==> src/rtl/ifetch_unit.sv <==
// ifetch_unit: instruction fetch unit for an RV32IC core.
//
// Holds the architectural fetch PC, issues half-word-aligned fetch requests
// to the instruction cache, classifies each returned word as a 32-bit or
// compressed 16-bit instruction and presents it to the decoder with a
// valid/ready handshake. A flush redirects the PC and discards any in-flight
// fetch, letting the cache finish an outstanding request first (DRAIN).
//
// Ports:
//   clk_in, rst_in (async, active-high), rdy_in (global stall when low)
//   ic_req_valid/ic_req_addr   -> cache request, held until response
//   ic_resp_valid/ic_resp_data <- cache response pulse and data
//   inst_valid/inst_pc/inst_raw/inst_is_c -> decoder, dec_ready <- decoder
//   pred_next_pc <- predictor next PC for the presented instruction
//   br_flush/br_target <- redirect from the ROB
module ifetch_unit #(
  parameter logic [31:0] RESET_PC = 32'h0000_0000
) (
  input  logic        clk_in,
  input  logic        rst_in,
  input  logic        rdy_in,
  output logic        ic_req_valid,
  output logic [31:0] ic_req_addr,
  input  logic        ic_resp_valid,
  input  logic [31:0] ic_resp_data,
  output logic        inst_valid,
  output logic [31:0] inst_pc,
  output logic [31:0] inst_raw,
  output logic        inst_is_c,
  input  logic        dec_ready,
  input  logic [31:0] pred_next_pc,
  input  logic        br_flush,
  input  logic [31:0] br_target
);

  typedef enum logic [1:0] {S_IDLE, S_WAIT, S_HOLD, S_DRAIN} state_t;

  state_t      state_q, state_d;
  logic [31:0] pc_q, pc_d;
  logic        req_valid_q, req_valid_d;
  logic [31:0] req_addr_q, req_addr_d;
  logic        inst_valid_q, inst_valid_d;
  logic [31:0] inst_pc_q, inst_pc_d;
  logic [31:0] inst_raw_q, inst_raw_d;
  logic        inst_is_c_q, inst_is_c_d;

  always_ff @(posedge clk_in or posedge rst_in) begin
    if (rst_in) begin
      state_q      <= S_IDLE;
      pc_q         <= {RESET_PC[31:1], 1'b0};
      req_valid_q  <= 1'b0;
      req_addr_q   <= '0;
      inst_valid_q <= 1'b0;
      inst_pc_q    <= '0;
      inst_raw_q   <= '0;
      inst_is_c_q  <= 1'b0;
    end else begin
      state_q      <= state_d;
      pc_q         <= pc_d;
      req_valid_q  <= req_valid_d;
      req_addr_q   <= req_addr_d;
      inst_valid_q <= inst_valid_d;
      inst_pc_q    <= inst_pc_d;
      inst_raw_q   <= inst_raw_d;
      inst_is_c_q  <= inst_is_c_d;
    end
  end

  always_comb begin
    state_d      = state_q;
    pc_d         = pc_q;
    req_valid_d  = req_valid_q;
    req_addr_d   = req_addr_q;
    inst_valid_d = inst_valid_q;
    inst_pc_d    = inst_pc_q;
    inst_raw_d   = inst_raw_q;
    inst_is_c_d  = inst_is_c_q;

    if (rdy_in) begin
      unique case (state_q)
        S_IDLE: begin
          req_valid_d = 1'b1;
          req_addr_d  = pc_q;
          state_d     = S_WAIT;
        end
        S_WAIT: begin
          if (ic_resp_valid) begin
            inst_valid_d = 1'b1;
            inst_pc_d    = req_addr_q;
            req_valid_d  = 1'b0;
            state_d      = S_HOLD;
            if (ic_resp_data[1:0] == 2'b11) begin
              inst_raw_d  = ic_resp_data;
              inst_is_c_d = 1'b0;
            end else begin
              inst_raw_d  = {16'h0000, ic_resp_data[15:0]};
              inst_is_c_d = 1'b1;
            end
          end
        end
        S_HOLD: begin
          if (dec_ready) begin
            pc_d         = {pred_next_pc[31:1], 1'b0};
            inst_valid_d = 1'b0;
            state_d      = S_IDLE;
          end
        end
        S_DRAIN: begin
          if (ic_resp_valid) begin
            req_valid_d = 1'b0;
            state_d     = S_IDLE;
          end
        end
        default: state_d = S_IDLE;
      endcase

      // Flush overrides everything decided above: the instruction buffer
      // keeps its old contents (only valid drops), and an outstanding cache
      // request is kept alive until its response arrives.
      if (br_flush) begin
        pc_d         = {br_target[31:1], 1'b0};
        inst_valid_d = 1'b0;
        inst_pc_d    = inst_pc_q;
        inst_raw_d   = inst_raw_q;
        inst_is_c_d  = inst_is_c_q;
        req_addr_d   = req_addr_q;
        unique case (state_q)
          S_WAIT, S_DRAIN: begin
            if (ic_resp_valid) begin
              req_valid_d = 1'b0;
              state_d     = S_IDLE;
            end else begin
              req_valid_d = 1'b1;
              state_d     = S_DRAIN;
            end
          end
          default: begin
            req_valid_d = 1'b0;
            state_d     = S_IDLE;
          end
        endcase
      end
    end
  end

  assign ic_req_valid = req_valid_q;
  assign ic_req_addr  = req_addr_q;
  assign inst_valid   = inst_valid_q;
  assign inst_pc      = inst_pc_q;
  assign inst_raw     = inst_raw_q;
  assign inst_is_c    = inst_is_c_q;

endmodule

==> config.mk <==
export PLATFORM = ihp-sg13g2
export DESIGN_NAME = ifetch_unit
export DESIGN_NICKNAME = d
export VERILOG_FILES = /design/src/rtl/ifetch_unit.sv
export SDC_FILE = /design/constraint.sdc
export NUM_CORES = 1
export LEC_CHECK = 0
export BUFFER_PORTS_ARGS = -buffer_cell sg13g2_buf_4
export CAP_MARGIN = 20
export CORE_ASPECT_RATIO = 0.7
export CORE_MARGIN = 20
export CORE_UTILIZATION = 55
export DETAILED_ROUTE_END_ITERATION = 7
export GPL_TIMING_DRIVEN = 0
export PLACE_DENSITY_LB_ADDON = 0.05
export SETUP_SLACK_MARGIN = 0.1
export SLEW_MARGIN = 20
export SYNTH_ARGS = -nofsm -noshare
export SYNTH_HDL_FRONTEND = slang
export SYNTH_SLANG_ARGS = --single-unit
==> constraint.sdc <==
create_clock -name clk_in -period 7.5 [get_ports clk_in]
set_input_delay 0.375 -clock clk_in [delete_from_list [all_inputs] [get_ports clk_in]]
set_output_delay 0.375 -clock clk_in [all_outputs]
set_load 0.01 [all_outputs]
==> ihp-sg13g2_excerpts/config.mk <==
# From ihp-sg13g2/config.mk (excerpt)
# The design's config.mk overrides what is set with ?=.
export DONT_USE_CELLS += \
sg13g2_lgcp_1 \
sg13g2_sighold \
sg13g2_slgcp_1 \
sg13g2_dfrbp_2
export IO_PLACER_V ?= Metal2
export IO_PLACER_H ?= Metal3
export CORE_MARGIN ?= 17.5
export PLACE_DENSITY ?= 0.65
export MIN_ROUTING_LAYER    ?= Metal2
export MAX_ROUTING_LAYER    ?= Metal5
==> ihp-sg13g2_excerpts/tech.lef <==
# From ihp-sg13g2/lef/sg13g2_tech.lef (excerpt)
LAYER Metal2
  TYPE ROUTING ;
  DIRECTION VERTICAL ;
  PITCH 0.48 ;
  WIDTH 0.20 ;
END Metal2
LAYER Metal3
  TYPE ROUTING ;
  DIRECTION HORIZONTAL ;
  PITCH 0.42 ;
  WIDTH 0.20 ;
END Metal3
LAYER Metal4
  TYPE ROUTING ;
  DIRECTION VERTICAL ;
  PITCH 0.48 ;
  WIDTH 0.20 ;
END Metal4
LAYER Metal5
  TYPE ROUTING ;
  DIRECTION HORIZONTAL ;
  PITCH 0.42 ;
  WIDTH 0.20 ;
END Metal5
# From ihp-sg13g2/lef/sg13g2_stdcell.lef (excerpt)
SITE CoreSite
  CLASS CORE ;
  SIZE 0.48 BY 3.78 ;
END CoreSite
==> ihp-sg13g2_excerpts/setRC.tcl <==
# From ihp-sg13g2/setRC.tcl (excerpt)
# Resistance in kohm and capacitance in pF, per um of wire. Final timing uses extracted values instead.
set_layer_rc -layer Metal2 -resistance 2.53519E-03 -capacitance 1.69121E-04
set_layer_rc -layer Metal3 -resistance 1.54329E-03 -capacitance 1.82832E-04
set_layer_rc -layer Metal4 -resistance 6.31424E-04 -capacitance 1.66454E-04
set_layer_rc -layer Metal5 -resistance 6.84051E-04 -capacitance 8.57431E-05
set_wire_rc -signal -resistance 2.07259E-03 -capacitance 1.73072E-04
set_wire_rc -clock -resistance 2.48603E-03 -capacitance 1.44812E-04
==> ihp-sg13g2_excerpts/cells.lib <==
/* Parts of the Liberty data used for synthesis and timing (excerpt, values as in the source).
   Cells: for some kinds of gate, the type with the most instances after synthesis (run 1). Some
   cells of the worst setup path after synthesis (run 1) are included. Some of that path's arcs have
   their delay table, with only the index points near the path's slews and loads. Where several
   tables fit an arc's edges, the slowest sets its delay; tables that set no delay on this path are
   left out. Everything else is left out. */
/* ihp-sg13g2/lib/sg13g2_stdcell_typ_1p20V_25C.lib */
library (sg13g2_stdcell_typ_1p20V_25C) {
  delay_model : table_lookup;
  capacitive_load_unit (1,pf);
  leakage_power_unit : "1pW";
  time_unit : "1ns";
  voltage_unit : "1V";
  nom_temperature : 25;
  nom_voltage : 1.2;
  operating_conditions (sg13g2_stdcell_typ_1p20V_25C) {
    process : 1;
    temperature : 25;
    voltage : 1.2;
  }
  lu_table_template (TIMING_DELAY_7x7ds1) {
    variable_1 : input_net_transition;
    variable_2 : total_output_net_capacitance;
  }
  cell (sg13g2_and2_1) {
    area : 9.072;
    cell_leakage_power : 137.61;
    pin (X) {
      direction : "output";
      function : "(A*B)";
    }
    pin (A) {
      direction : "input";
      capacitance : 0.00254256;
    }
    pin (B) {
      direction : "input";
      capacitance : 0.00253612;
    }
  }
  cell (sg13g2_buf_8) {
    area : 23.5872;
    pin (X) {
      direction : "output";
      function : "A";
      timing () {
        related_pin : "A";
        timing_sense : positive_unate;
        timing_type : combinational;
        cell_rise (TIMING_DELAY_7x7ds1) {
          index_1 ("0.0186, 0.0966, 0.174, 0.3294");
          index_2 ("0.001, 0.1872");
          values ( \
            "0.0558704, 0.128711", \
            "0.0936785, 0.167695", \
            "0.118276, 0.194256", \
            "0.153844, 0.234287" \
          );
        }
      }
    }
    pin (A) {
      direction : "input";
      capacitance : 0.00856578;
    }
  }
  cell (sg13g2_dfrbpq_1) {
    area : 48.9888;
    cell_leakage_power : 510.516;
    pin (Q) {
      direction : "output";
      function : "IQ";
    }
    pin (CLK) {
      direction : "input";
      capacitance : 0.00276968;
    }
    pin (D) {
      direction : "input";
      capacitance : 0.00141962;
    }
    pin (RESET_B) {
      direction : "input";
      capacitance : 0.00508666;
    }
    ff (IQ,IQN) {
      clear : "RESET_B'";
      clocked_on : "CLK";
      next_state : "D";
    }
  }
  cell (sg13g2_mux2_1) {
    area : 18.144;
    cell_leakage_power : 246.339;
    pin (X) {
      direction : "output";
      function : "(!S*A0)+(S*A1)";
      timing () {
        related_pin : "S";
        timing_sense : negative_unate;
        timing_type : combinational;
        when : "(A0 * !A1)";
        cell_fall (TIMING_DELAY_7x7ds1) {
          index_1 ("0.0186, 0.0966");
          index_2 ("0.001, 0.0234");
          values ( \
            "0.138607, 0.204684", \
            "0.171992, 0.237997" \
          );
        }
      }
    }
    pin (A0) {
      direction : "input";
      capacitance : 0.00278055;
    }
    pin (A1) {
      direction : "input";
      capacitance : 0.00288461;
    }
    pin (S) {
      direction : "input";
      capacitance : 0.00505031;
    }
  }
  cell (sg13g2_nand2b_2) {
    area : 14.5152;
    pin (Y) {
      direction : "output";
      function : "!(!A_N*B)";
      timing () {
        related_pin : "B";
        timing_sense : negative_unate;
        timing_type : combinational;
        cell_fall (TIMING_DELAY_7x7ds1) {
          index_1 ("0.0186, 0.0966");
          index_2 ("0.001, 0.0468");
          values ( \
            "0.0274965, 0.129096", \
            "0.0485484, 0.170376" \
          );
        }
      }
    }
    pin (A_N) {
      direction : "input";
      capacitance : 0.00219968;
    }
    pin (B) {
      direction : "input";
      capacitance : 0.00561566;
    }
  }
  cell (sg13g2_nor3_2) {
    area : 16.3296;
    pin (Y) {
      direction : "output";
      function : "!(A+B+C)";
      timing () {
        related_pin : "C";
        timing_sense : negative_unate;
        timing_type : combinational;
        cell_rise (TIMING_DELAY_7x7ds1) {
          index_1 ("0.0186, 0.0966");
          index_2 ("0.001, 0.0468");
          values ( \
            "0.0462979, 0.253526", \
            "0.0695274, 0.282839" \
          );
        }
      }
    }
    pin (A) {
      direction : "input";
      capacitance : 0.00575969;
    }
    pin (B) {
      direction : "input";
      capacitance : 0.0057518;
    }
    pin (C) {
      direction : "input";
      capacitance : 0.00557185;
    }
  }
}
Word-level counts from Yosys, hierarchy flattened
Index checks and enable logic that the tools add are counted.
Widths: inputs -> output; s select.

storage, ports and cells
  flip-flop bits (word level) = 133
  bits of input ports = 102
  logic and storage cells = 50

cells by class
  equal/unequal tests = 8
  muxes and demuxes = 21
  bitwise logic cells = 1
  reductions and logical operators = 12

operators by type and width
  kind                number
  $mux 32             4
  $mux 2              6
  $reduce_and 4->1    3
  $ne 3x3->1 const B  3
  $reduce_and 3->1    3
  $mux 1              8
  $pmux 2 s4          1
  $eq 2x2->1 const B  3
  $reduce_bool 3->1   2
  $pmux 1 s2          2
  $reduce_bool 2->1   2
  $ne 3x1->1 const B  1
  $eq 2x1->1 const B  1
  $logic_not 2->1     1
  $reduce_or 2->1     1
  $not 1->1           1

Logic depth before layout (Yosys ltp)
Gate-level depths: netlist (run 1).

  depth in word-level cells = 4
  gate-level depth with buffers = 6
  mapped depth without buffers = 3

Least setup slack after synthesis (run 1)
OpenSTA, ideal clock, no wires.

  path type = input -> register
  from = in rdy_in
  to = reg req_addr_q[10] (netlist: ic_req_addr[10])
  data arrival time = 1010 ps
  required time = 7378 ps
  setup slack = 6369 ps
  stages = 5
  path buffers = 2
  cell sequence = buf_8 nand2b_2 nor3_2 buf_8 mux2_1

on the way
  longest elaborated chain between the ends = 1

RTL lines
  element                     line  source
  from (decl)                 21    input logic rdy_in,
  $reduce_and 3->1 (no line)  -
  to (signal assigned)        61    req_addr_q <= req_addr_d;
  to (decl)                   41    logic [31:0] req_addr_q, req_addr_d;

Every way passes these cells.
A chain may end at the register's enable or synchronous reset.

Worst setup path in the final report (run 1)
  from = reg state_q[0]
  to = reg inst_pc_q[6] (netlist: inst_pc[6])

on the way
  longest elaborated chain between the ends = 2

RTL lines
  element                     line  source
  from (decl)                 38    state_t state_q, state_d;
  from (signal assigned)      58    state_q <= state_d;
  $eq 2x1->1                  80    unique case (state_q)
  $reduce_and 4->1 (no line)  -
  to (signal assigned)        63    inst_pc_q <= inst_pc_d;
  to (decl)                   43    logic [31:0] inst_pc_q, inst_pc_d;

Every way passes these cells.

Cells and area after synthesis (run 1), for the excerpt's cell types
cells by type
  cell                           number  area of all instances (um^2)
  mux2_1                         155     2812.3
  dfrbpq_1                       130     6368.5
  and2_1                         18      163.3
  buf_8                          15      353.8
  nor3_2                         2       32.7
  nand2b_2                       1       14.5
  types not in the excerpt (15)  35      324.7
  total                          356     10069.8

Slew, load and delay along the worst setup path after synthesis (run 1)
OpenSTA, ideal clock, no wires.

start of the path
  path type = input -> register
  arrival at the input port = 0.3750 ns

arcs
  cell      pins  edges       input transition (ns)  fanout  load (pF)  cell delay (ns)
  buf_8     A->X  rise->rise  0.0000                 7       0.0232     0.0555
  nand2b_2  B->Y  rise->fall  0.0242                 2       0.0108     0.0511
  nor3_2    C->Y  fall->rise  0.0481                 5       0.0363     0.2166
  buf_8     A->X  rise->rise  0.2590                 10      0.0510     0.1588
  mux2_1    S->X  rise->fall  0.0483                 1       0.0014     0.1526

end of the path
  data arrival time = 1.0096 ns
  required time = 7.3781 ns
  setup slack = 6.3686 ns

==> results of run 1 <==
## worst max-delay path, stage by stage, from the launching register on
cell	delay, ps
dfrbpq_1	180
buf_8	70
buf_1	150
nand2_1	130
nor3_2	140
buf_8	110
buf_1	310
buf_8	170
buf_1	260
mux2_1	220
## sequential cells by signal (all words and copies together) (netlist names)
register / count
ic_req_addr: 31
ic_req_valid: 1
inst_is_c: 1
inst_pc: 31
inst_raw: 32
inst_valid: 1
pc_q: 31
state_q: 2
## report_power, final
part	internal, W	switching, W
clock	0.000632	0.000261
combinational	0.000383	0.000194
sequential	0.00129	0.000113
## placed cells by master (no fill, tap or decap), types with 2 or more instances in the layout
| cell type | count |
|---|---|
| a21o_1 | 2 |
| a22oi_1 | 2 |
| and2_1 | 18 |
| buf_1 | 46 |
| buf_16 | 16 |
| buf_2 | 2 |
| buf_4 | 195 |
| buf_8 | 48 |
| dfrbpq_1 | 130 |
| inv_1 | 8 |
| mux2_1 | 155 |
| mux2_2 | 2 |
| nand2_1 | 2 |
| nor2_1 | 2 |
| nor2b_1 | 3 |
| nor3_2 | 2 |
| o21ai_1 | 4 |
| tielo | 2 |
## kinds of logic after synthesis
| logic type | synth area share |
|---|---|
| and+or+nand+nor | 0.0277 |
| AOI/OAI and AO/OA | 0.0106 |
| buffers and inverters | 0.0452 |
| other | 0.000721 |
| DFF | 0.632 |
| muxes | 0.283 |
## area by class of cell
| class | count | share of cell area |
|---|---|---|
| flip-flops and latches | 130 | 0.433 |
| multi-input cells | 196 | 0.220 |
| repair buffers | 235 | 0.212 |
| tie cells | 2 | 0.000987 |
| inverters | 6 | 0.00222 |
| clock buffers | 49 | 0.102 |
| plain buffers | 23 | 0.0287 |
| clock inverters | 2 | 0.000740 |
## per-layer routing
layer | vias to the layer above | track usage
Metal5 | - | 0
Metal4 | 0 | 0
Metal3 | 14 | 0.154
Metal2 | 1720 | 0.256
Metal1 | 1933 | -
## final timing paths
| path | start | to | cells after the start |
|---|---|---|---|
| worst max-delay path | state_q[0] | inst_pc[6] | 9 |
| worst min-delay path | rdy_in | ic_req_valid | 2 |
| worst max register to register | state_q[0] | inst_pc[6] | 9 |
| worst min register to register | inst_valid | inst_valid | 2 |
| max in group asynchronous | rst_in | inst_raw[16] | 6 |
| min in group asynchronous | rst_in | pc_q[1] | 3 |
## per-stage QoR
step	cells	utilization	hold WS, ps	power (W)
global route	643	0.832	155	0.00298
finish	643	0.832	158	0.00288
CTS	643	0.832	152	0.00289
global placement	551	0.729	282	0.00198
floorplan	357	-	287	0.00162
detailed placement	592	0.746	287	0.00199
==> results.sh, run 1 <==
export IMPL_status="finished with violations"
export IMPL_violations="fanout limit"
export IMPL_synth_most_common_cell="mux2_1"
export IMPL_fin_area_um2=14700
export IMPL_grt_max_degree=17
export IMPL_cts_tree="done"
export IMPL_yosysWarnings=1
export IMPL_hold_buffers=0
export IMPL_max_slew_margin_rel=0.850
export IMPL_synth_ff_type="dfrbpq_1"
export IMPL_wl_metal2_um=12600
export IMPL_cts_inserted_buffers=49
export IMPL_ys_ff_latch=130
export IMPL_clk_pin_slew_ps=20
export IMPL_multi_input_area_um2=3240
export IMPL_wl_um=22500
export IMPL_yosysSeqAreaShare=0.632
export IMPL_floorplan_initialDensity=0.570
export IMPL_rows=29
export IMPL_die_h_um=153
export IMPL_grtUsageTotal=0.0994
export IMPL_num_nets_final=745
export IMPL_ys_top_cells_by_area="dfrbpq_1 (63%), mux2_1 (28%), buf_8 (3.5%)"
export IMPL_ant_nets=0
export IMPL_core_area_um2=17700
export IMPL_drtIter0Drc=121
export IMPL_first_global_vias=4303
export IMPL_hpwl_um=17000
export IMPL_fmax_mhz=537
export IMPL_grt_pass1_wl_um=34300
export IMPL_gp_congestion=0.570
export IMPL_firstDrtPassIters=4
export IMPL_crit_path_max_fanout=8
export IMPL_critPathLaunchType="flip-flop"
export IMPL_grt_overflow=0
export IMPL_synth_top_cell_area_share=0.632
export IMPL_arrival_ps=2100
export IMPL_rsz0062_at_grt="no"
export IMPL_skew_ps=7.99
export IMPL_fin_crit_ps=1860
export IMPL_tns_ps=0
export IMPL_dr_wl_metal4_um=63
export IMPL_cellLeakagePower_nw=352
export IMPL_drv_fanout=1
export IMPL_synth_commonest_cells="mux2_1 (155), dfrbpq_1 (130), and2_1 (18), buf_8 (15), inv_1 (6)"
export IMPL_post_cts_resized=0
export IMPL_antenna_found_initial=0
export IMPL_required_ps=7740
export IMPL_io_pins=201
export IMPL_drv_cap=0
export IMPL_htreeDepth=5
export IMPL_port_buffers=194
export IMPL_cts_setup_buffers=0
export IMPL_pre_cts_slack_ps=5470
export IMPL_postSynthAreaPerCell_um2=28.3
export IMPL_drive_above_1_share=0.415
export IMPL_clockBufferDepth=3
export IMPL_max_vdd_ir_drop_mv=2.41
export IMPL_yosysUniqueCellTypes=21
export IMPL_post_route_drc_count=0
export IMPL_setup_viol=0
export IMPL_netlist_instances=356
export IMPL_routedWlPerCell_um=34.9
export IMPL_via_per_inst=5.70
export IMPL_yosys_area_top_type="dfrbpq_1"
export IMPL_fillers=580
export IMPL_die_area_um2=30900
export IMPL_power_density_nw_per_um2=196
export IMPL_post_route_period_util=0.248
export IMPL_top_layer="Metal4"
export IMPL_dr_wl_metal3_um=9760
export IMPL_area_growth_pct=46.0
export IMPL_hold_viol=0
export IMPL_worstSetupPathType="reg -> reg"
export IMPL_cts_root_buf="buf_8"
export IMPL_min_path_type="in -> reg"
export IMPL_antennaDiodeCount=0
export IMPL_nWellTaps=0
export IMPL_r2r_slack_ps=5640
export IMPL_clock_sinks=130
export IMPL_die_x_um=202
export IMPL_placed_cell_area_um2=13200
export IMPL_vias=3667
export IMPL_worstSetupEndpointType="flip-flop"
export IMPL_slew_viol_final=0
export IMPL_regArea_um2=6370
export IMPL_tightestPinTransition_ps=377
export IMPL_synthesis_area_um2=10100
export IMPL_finalWorstSetupSlack_ps=5640
export IMPL_clkLatencyLatePin_ps=360
Note: power is estimated with default switching activity, not from simulation.
==> run 2: changes to the inputs <==
Settings changed: CORE_UTILIZATION 55 to 51.
Clock period 7.5 ns to 1.9 ns, I/O delays scaled along.
==> run 2 against run 1 <==
Against the previous run: the flow still finishes with violations (fanout limit); global-route usage is 0.18 points lower; first-iteration DRC count is 35% higher; power grew to 4.0 times the previous value; die area is 6.0% higher; via count is 5.5% higher; clock skew is 0.50 ps lower; flip-flop and latch count stayed put; worst hold slack worse by 140 ps; non-clock buffer count is 39 higher; sequential share of layout area is 1.8 points lower; sequential power grew to 3.9 times the previous value; largest power group unchanged; highest routed layer unchanged.
==> results.sh, run 2 (synthesis gave the netlist of run 1 again) <==
export IMPL_status="finished with violations"
export IMPL_violations="fanout limit"
export IMPL_setup_viol=0
export IMPL_crit_start="state_q[0]"
export IMPL_crit_chain="buf_8 -> buf_1 -> nand2_1 -> nor3_2 -> buf_8 -> buf_2 -> buf_8 -> buf_1 -> mux2_1"
export IMPL_die_x_um=208
export IMPL_rows=30
export IMPL_final_cell_mix="buf_4 (195), mux2_1 (155), dfrbpq_1 (130), buf_8 (48), buf_1 (45)"
export IMPL_cp_top_family="buffers and inverters"
export IMPL_drv_fanout=1
export IMPL_crit_top_cell="buf_8"
export IMPL_rsz0062_at_grt="no"
export IMPL_netSwitchingFraction=0.198
export IMPL_first_global_vias=4424
export IMPL_die_area_um2=32800
export IMPL_seqPwrFrac=0.486
export IMPL_final_common_cell="buf_4"
export IMPL_vias=3868
export IMPL_dr_wl_metal4_um=247
export IMPL_drtIter0Drc=163
export IMPL_grt_pass1_wl_um=34700
export IMPL_r2r_start="state_q[0]"
export IMPL_area_growth_pct=52.4
export IMPL_gp_congestion=0.535
export IMPL_dr_wl_metal3_um=10100
export IMPL_num_nets_final=784
export IMPL_top_layer="Metal4"
export IMPL_io_pins=201
export IMPL_clk_pin_slew_ps=20
export IMPL_clkLatencyLatePin_ps=360
export IMPL_antennaDiodeCount=0
export IMPL_cellLeakagePower_nw=411
export IMPL_routedWlPerCell_um=34.5
export IMPL_slowest_delay_ps=240
export IMPL_netSwitchingPower_w=0.00226
export IMPL_crit_path_max_fanout=8
export IMPL_wl_um=23500
export IMPL_die_h_um=158
export IMPL_ant_nets=0
export IMPL_drv_cap=0
export IMPL_nWellTaps=0
export IMPL_cts_root_buf="buf_8"
export IMPL_firstDrtPassIters=4
export IMPL_via_per_inst=5.67
export IMPL_clock_sinks=130
export IMPL_floorplan_initialDensity=0.530
export IMPL_grt_overflow=0
export IMPL_critPathLaunchType="flip-flop"
export IMPL_largest_reg_flops=32
export IMPL_hold_viol=0
export IMPL_worstSetupPathType="reg -> reg"
export IMPL_antenna_found_initial=0
export IMPL_cts_inserted_buffers=49
export IMPL_hpwl_um=16900
export IMPL_wl_metal2_um=13200
export IMPL_finalWorstSetupSlack_ps=211
export IMPL_skew_ps=7.48
export IMPL_power_internal_w=0.00916
export IMPL_required_ps=2140
export IMPL_post_route_drc_count=0
export IMPL_htreeDepth=5
export IMPL_clockBufferDepth=3
export IMPL_hold_start="br_target[9]"
export IMPL_fmax_mhz=592
export IMPL_tightestPinTransition_ps=316
export IMPL_drive_above_1_share=0.394
export IMPL_power_density_nw_per_um2=744
export IMPL_max_slew_margin_rel=0.874
export IMPL_tns_ps=0
export IMPL_min_path_type="in -> reg"
export IMPL_post_route_period_util=0.889
export IMPL_slew_viol_final=0
export IMPL_max_vdd_ir_drop_mv=15.3
export IMPL_fin_crit_ps=1690
export IMPL_critical_path_buf_inv_count=6
export IMPL_pre_cts_slack_ps=29.3
export IMPL_core_area_um2=19000
export IMPL_grt_max_degree=17
export IMPL_arrival_ps=1930
export IMPL_worstSetupEndpointType="flip-flop"
export IMPL_cts_tree="done"
export IMPL_combPwrFrac=0.207
export IMPL_clkPwrFrac=0.307
export IMPL_grtUsageTotal=0.0976
export IMPL_port_buffers=194
export IMPL_critPathSlowestCell="mux2_1"
## run 2: tightest hold or removal path: stages
cell    delay, ps
buf_4          60
mux2_1         80
mux2_1         80
## run 2: area by class of cell
class                      count  area, um2
tie                            2       14.5
timing repair buffer         274       3750
clock inverter                 2       10.9
sequential                   130       6370
buffer                        23        423
inverter                       6       34.5
fill                         620       3650
multi-input combinational    196       3240
clock buffer                  49       1500
## run 2: path summary, 6_finish.rpt
| path | endpoint | slack, ps | cells past startpoint |
|---|---|---|---|
| worst max-delay path | inst_raw[14] | 210 | 9 |
| worst min-delay path | pc_q[9] | 20 | 3 |
| worst max register to register | inst_raw[14] | 210 | 9 |
| worst min register to register | inst_valid | 280 | 2 |
| max in group asynchronous | inst_raw[19] | 1070 | 6 |
| min in group asynchronous | inst_raw[18] | 240 | 4 |
## run 2: metrics by stage
stage	area [um2]	util	hold slack (ps)	cells	power, W
after floorplan	10100	-	224	357	0.00638
after global placement	12900	0.679	241	551	0.00778
after detailed placement	13200	0.694	240	592	0.00786
after CTS	15300	0.805	3.48	679	0.0114
after global routing	15300	0.808	0.0191	682	0.0118
final	15300	0.808	19.9	682	0.0114
## run 2: power groups by stage
stage | logic, W | registers, W | clock network [W]
floorplan | 0.000770 | 0.00561 | 0
global placement | 0.00225 | 0.00553 | 0
detailed placement | 0.00231 | 0.00555 | 0
CTS | 0.00238 | 0.00554 | 0.00350
global route | 0.00252 | 0.00564 | 0.00366
finish | 0.00236 | 0.00555 | 0.00350
## run 2: timing repair
| item | CTS | global route |
|---|---|---|
| setup endpoints to repair | 46 | 0 |
| hold endpoints to repair | 36 | 3 |
| resized for setup | 1 | 0 |
| hold buffers | 36 | 3 |
| setup buffers | 0 | 0 |
## run 2: per-layer routing
metal / vias to the layer above / track usage
Metal5: - / 0
Metal1: 2015 / -
Metal4: 0 / 0.00167
Metal3: 28 / 0.151
Metal2: 1825 / 0.250
==> run 3: changes to the inputs <==
Settings changed: CORE_MARGIN 20 to 25, GPL_TIMING_DRIVEN 0 to unset.
==> run 3 against run 2 <==
Against the previous run: the run still ends with fanout limit unresolved; routed wire length rose by 0.55%; register-to-register slack improved by 290 ps; sequential power barely moved; worst setup slack improved by 79 ps; clock skew fell by 3.0 ps; design area fell by 1.1%; flip-flop and latch count did not move; critical path depth fell by 1; clock power barely moved; global-route usage fell by 1.1 points; largest power group unchanged; highest routed layer unchanged.
==> results.sh, run 3 (synthesis gave the netlist of run 1 again) <==
export IMPL_status="finished with violations"
export IMPL_violations="fanout limit"
export IMPL_crit_path_max_fanout=8
export IMPL_cp_top_family="buffers and inverters"
export IMPL_dr_wl_metal3_um=10500
export IMPL_max_vdd_ir_drop_mv=6.17
export IMPL_combPwrFrac=0.205
export IMPL_io_pins=201
export IMPL_drv_fanout=1
export IMPL_use_metal2=0.219
export IMPL_floorplan_initialDensity=0.532
export IMPL_hold_start="br_target[20]"
export IMPL_first_global_vias=4416
export IMPL_routedWlPerCell_um=34.8
export IMPL_tightestPinTransition_ps=354
export IMPL_hpwl_um=17600
export IMPL_clkLatencyLatePin_ps=360
export IMPL_ant_nets=0
export IMPL_drtIter0Drc=159
export IMPL_required_ps=2140
export IMPL_worstSetupEndpointType="flip-flop"
export IMPL_cts_tree="done"
export IMPL_clk_pin_slew_ps=30
export IMPL_power_density_nw_per_um2=749
export IMPL_regToRegEndpoint="inst_pc[13]"
export IMPL_cts_inserted_buffers=49
export IMPL_cellLeakagePower_nw=413
export IMPL_tns_ps=0
export IMPL_grtUsagemetal3=0.136
export IMPL_critical_path_buf_inv_count=6
export IMPL_fmax_mhz=621
export IMPL_clock_sinks=130
export IMPL_grt_pass1_wl_um=34800
export IMPL_hold_viol=0
export IMPL_r2r_slack_ps=500
export IMPL_vias=3825
export IMPL_netSwitchingFraction=0.198
export IMPL_area_growth_pct=50.7
export IMPL_slew_viol_final=0
export IMPL_grtUsagemetal4=0
export IMPL_finalPower_w=0.0114
export IMPL_critPathSlowestCell="dlygate4sd3_1"
export IMPL_post_cts_resized=0
export IMPL_reg2regPathDepth=5
export IMPL_htreeDepth=5
export IMPL_grtUsageTotal=0.0867
export IMPL_num_nets_final=783
export IMPL_post_route_drc_count=0
export IMPL_min_path_type="in -> reg"
export IMPL_post_route_period_util=0.847
export IMPL_crit_chain="dlygate4sd3_1 -> buf_4 -> buf_1 -> buf_1 -> buf_1 -> mux2_1 -> dlygate4sd3_1 -> mux2_1"
export IMPL_setup_viol=0
export IMPL_final_common_cell="buf_4"
export IMPL_netSwitchingPower_w=0.00225
export IMPL_core_area_um2=18900
export IMPL_die_x_um=218
export IMPL_hold_depth=3
export IMPL_grt_busiest_layer="Metal2"
export IMPL_slowest_delay_ps=380
export IMPL_gp_congestion=0.573
export IMPL_via_per_inst=5.62
export IMPL_path_depth=8
export IMPL_skew_ps=4.44
export IMPL_final_cell_mix="buf_4 (196), mux2_1 (155), dfrbpq_1 (130), buf_1 (48), dlygate4sd3_1 (45)"
export IMPL_whs_ps=20.7
export IMPL_firstDrtPassIters=4
export IMPL_clockBufferDepth=3
export IMPL_r2r_start="state_q[1]"
export IMPL_wl_um=23700
export IMPL_drv_cap=0
export IMPL_seqPwrFrac=0.488
export IMPL_antenna_found_initial=0
export IMPL_arrival_ps=1850
export IMPL_dr_wl_metal4_um=111
export IMPL_wl_metal2_um=13100
export IMPL_grt_overflow=0
export IMPL_antennaDiodeCount=0
export IMPL_clkPwrFrac=0.307
export IMPL_endpoint="pc_q[6]"
export IMPL_crit_start="br_flush"
export IMPL_worstSetupPathType="in -> reg"
export IMPL_largest_reg_flops=32
export IMPL_grt_max_degree=17
export IMPL_critPathLaunchType="primary input"
export IMPL_power_internal_w=0.00912
export IMPL_crit_top_cell="buf_1"
export IMPL_port_buffers=196
export IMPL_fin_crit_ps=1610
export IMPL_drive_above_1_share=0.380
export IMPL_rows=30
export IMPL_nWellTaps=0
export IMPL_die_area_um2=36500
export IMPL_die_h_um=168
export IMPL_max_slew_margin_rel=0.859
export IMPL_rsz0062_at_grt="no"
export IMPL_cts_root_buf="buf_8"
## run 3: cell count changes in the layout (fill, tap and decap cells not counted)
cell / change
dlygate4sd3_1: +6
buf_4: +1
buf_8: -14
buf_1: +3
buf_2: +3
## run 3: worst min path at each step
stage | slack (ps) | end
finish | 20 | pc_q[20]
floorplan | 220 | inst_raw[0]
CTS | 2 | pc_q[20]
detailed placement | 290 | inst_raw[4]
global route | 2 | pc_q[8]
global placement | 270 | ic_req_valid
## run 3: per-layer routing
layer / part of all wire / vias up
Metal1: - / 2008
Metal2: 0.55 / 1799
Metal3: 0.44 / 18
Metal4: 0.0047 / 0
Metal5: 0 / -
## run 3: worst reg2reg max path: stages (launching register included)
cell and delay [ps]:
dfrbpq_1 210, nand2b_2 150, nor3_2 300, buf_1 250, buf_2 170, mux2_1 190
## run 3: area by class of cell
| type | instances | area (um2) |
|---|---|---|
| Clock buffer | 49 | 1500 |
| Clock inverter | 2 | 10.9 |
| Fill cell | 636 | 3760 |
| Inverter | 6 | 34.5 |
| Multi-Input combinational cell | 196 | 3240 |
| Sequential cell | 130 | 6370 |
| Tie cell | 2 | 14.5 |
| Timing Repair Buffer | 296 | 4010 |
## run 3: timing repair
item,CTS,global route
hold endpoints to repair,38,4
setup buffers,0,0
hold buffers,37,8
## run 3: power by group through the flow
stage | clock network (W) | logic (W) | registers [W]
finish | 0.00349 | 0.00233 | 0.00555
global route | 0.00366 | 0.00252 | 0.00565
CTS | 0.00350 | 0.00236 | 0.00555
detailed placement | 0 | 0.00230 | 0.00556
global placement | 0 | 0.00226 | 0.00553
floorplan | 0 | 0.000770 | 0.00561
## run 3: stage by stage
| step | util | area [um2] | setup slack [ps] | instances |
|---|---|---|---|---|
| global placement | 0.682 | 12900 | 554 | 585 |
| CTS | 0.794 | 15000 | 507 | 673 |
| global route | 0.801 | 15200 | 208 | 681 |
| floorplan | - | 10100 | 460 | 357 |
| finish | 0.801 | 15200 | 291 | 681 |
| detailed placement | 0.682 | 12900 | 521 | 585 |
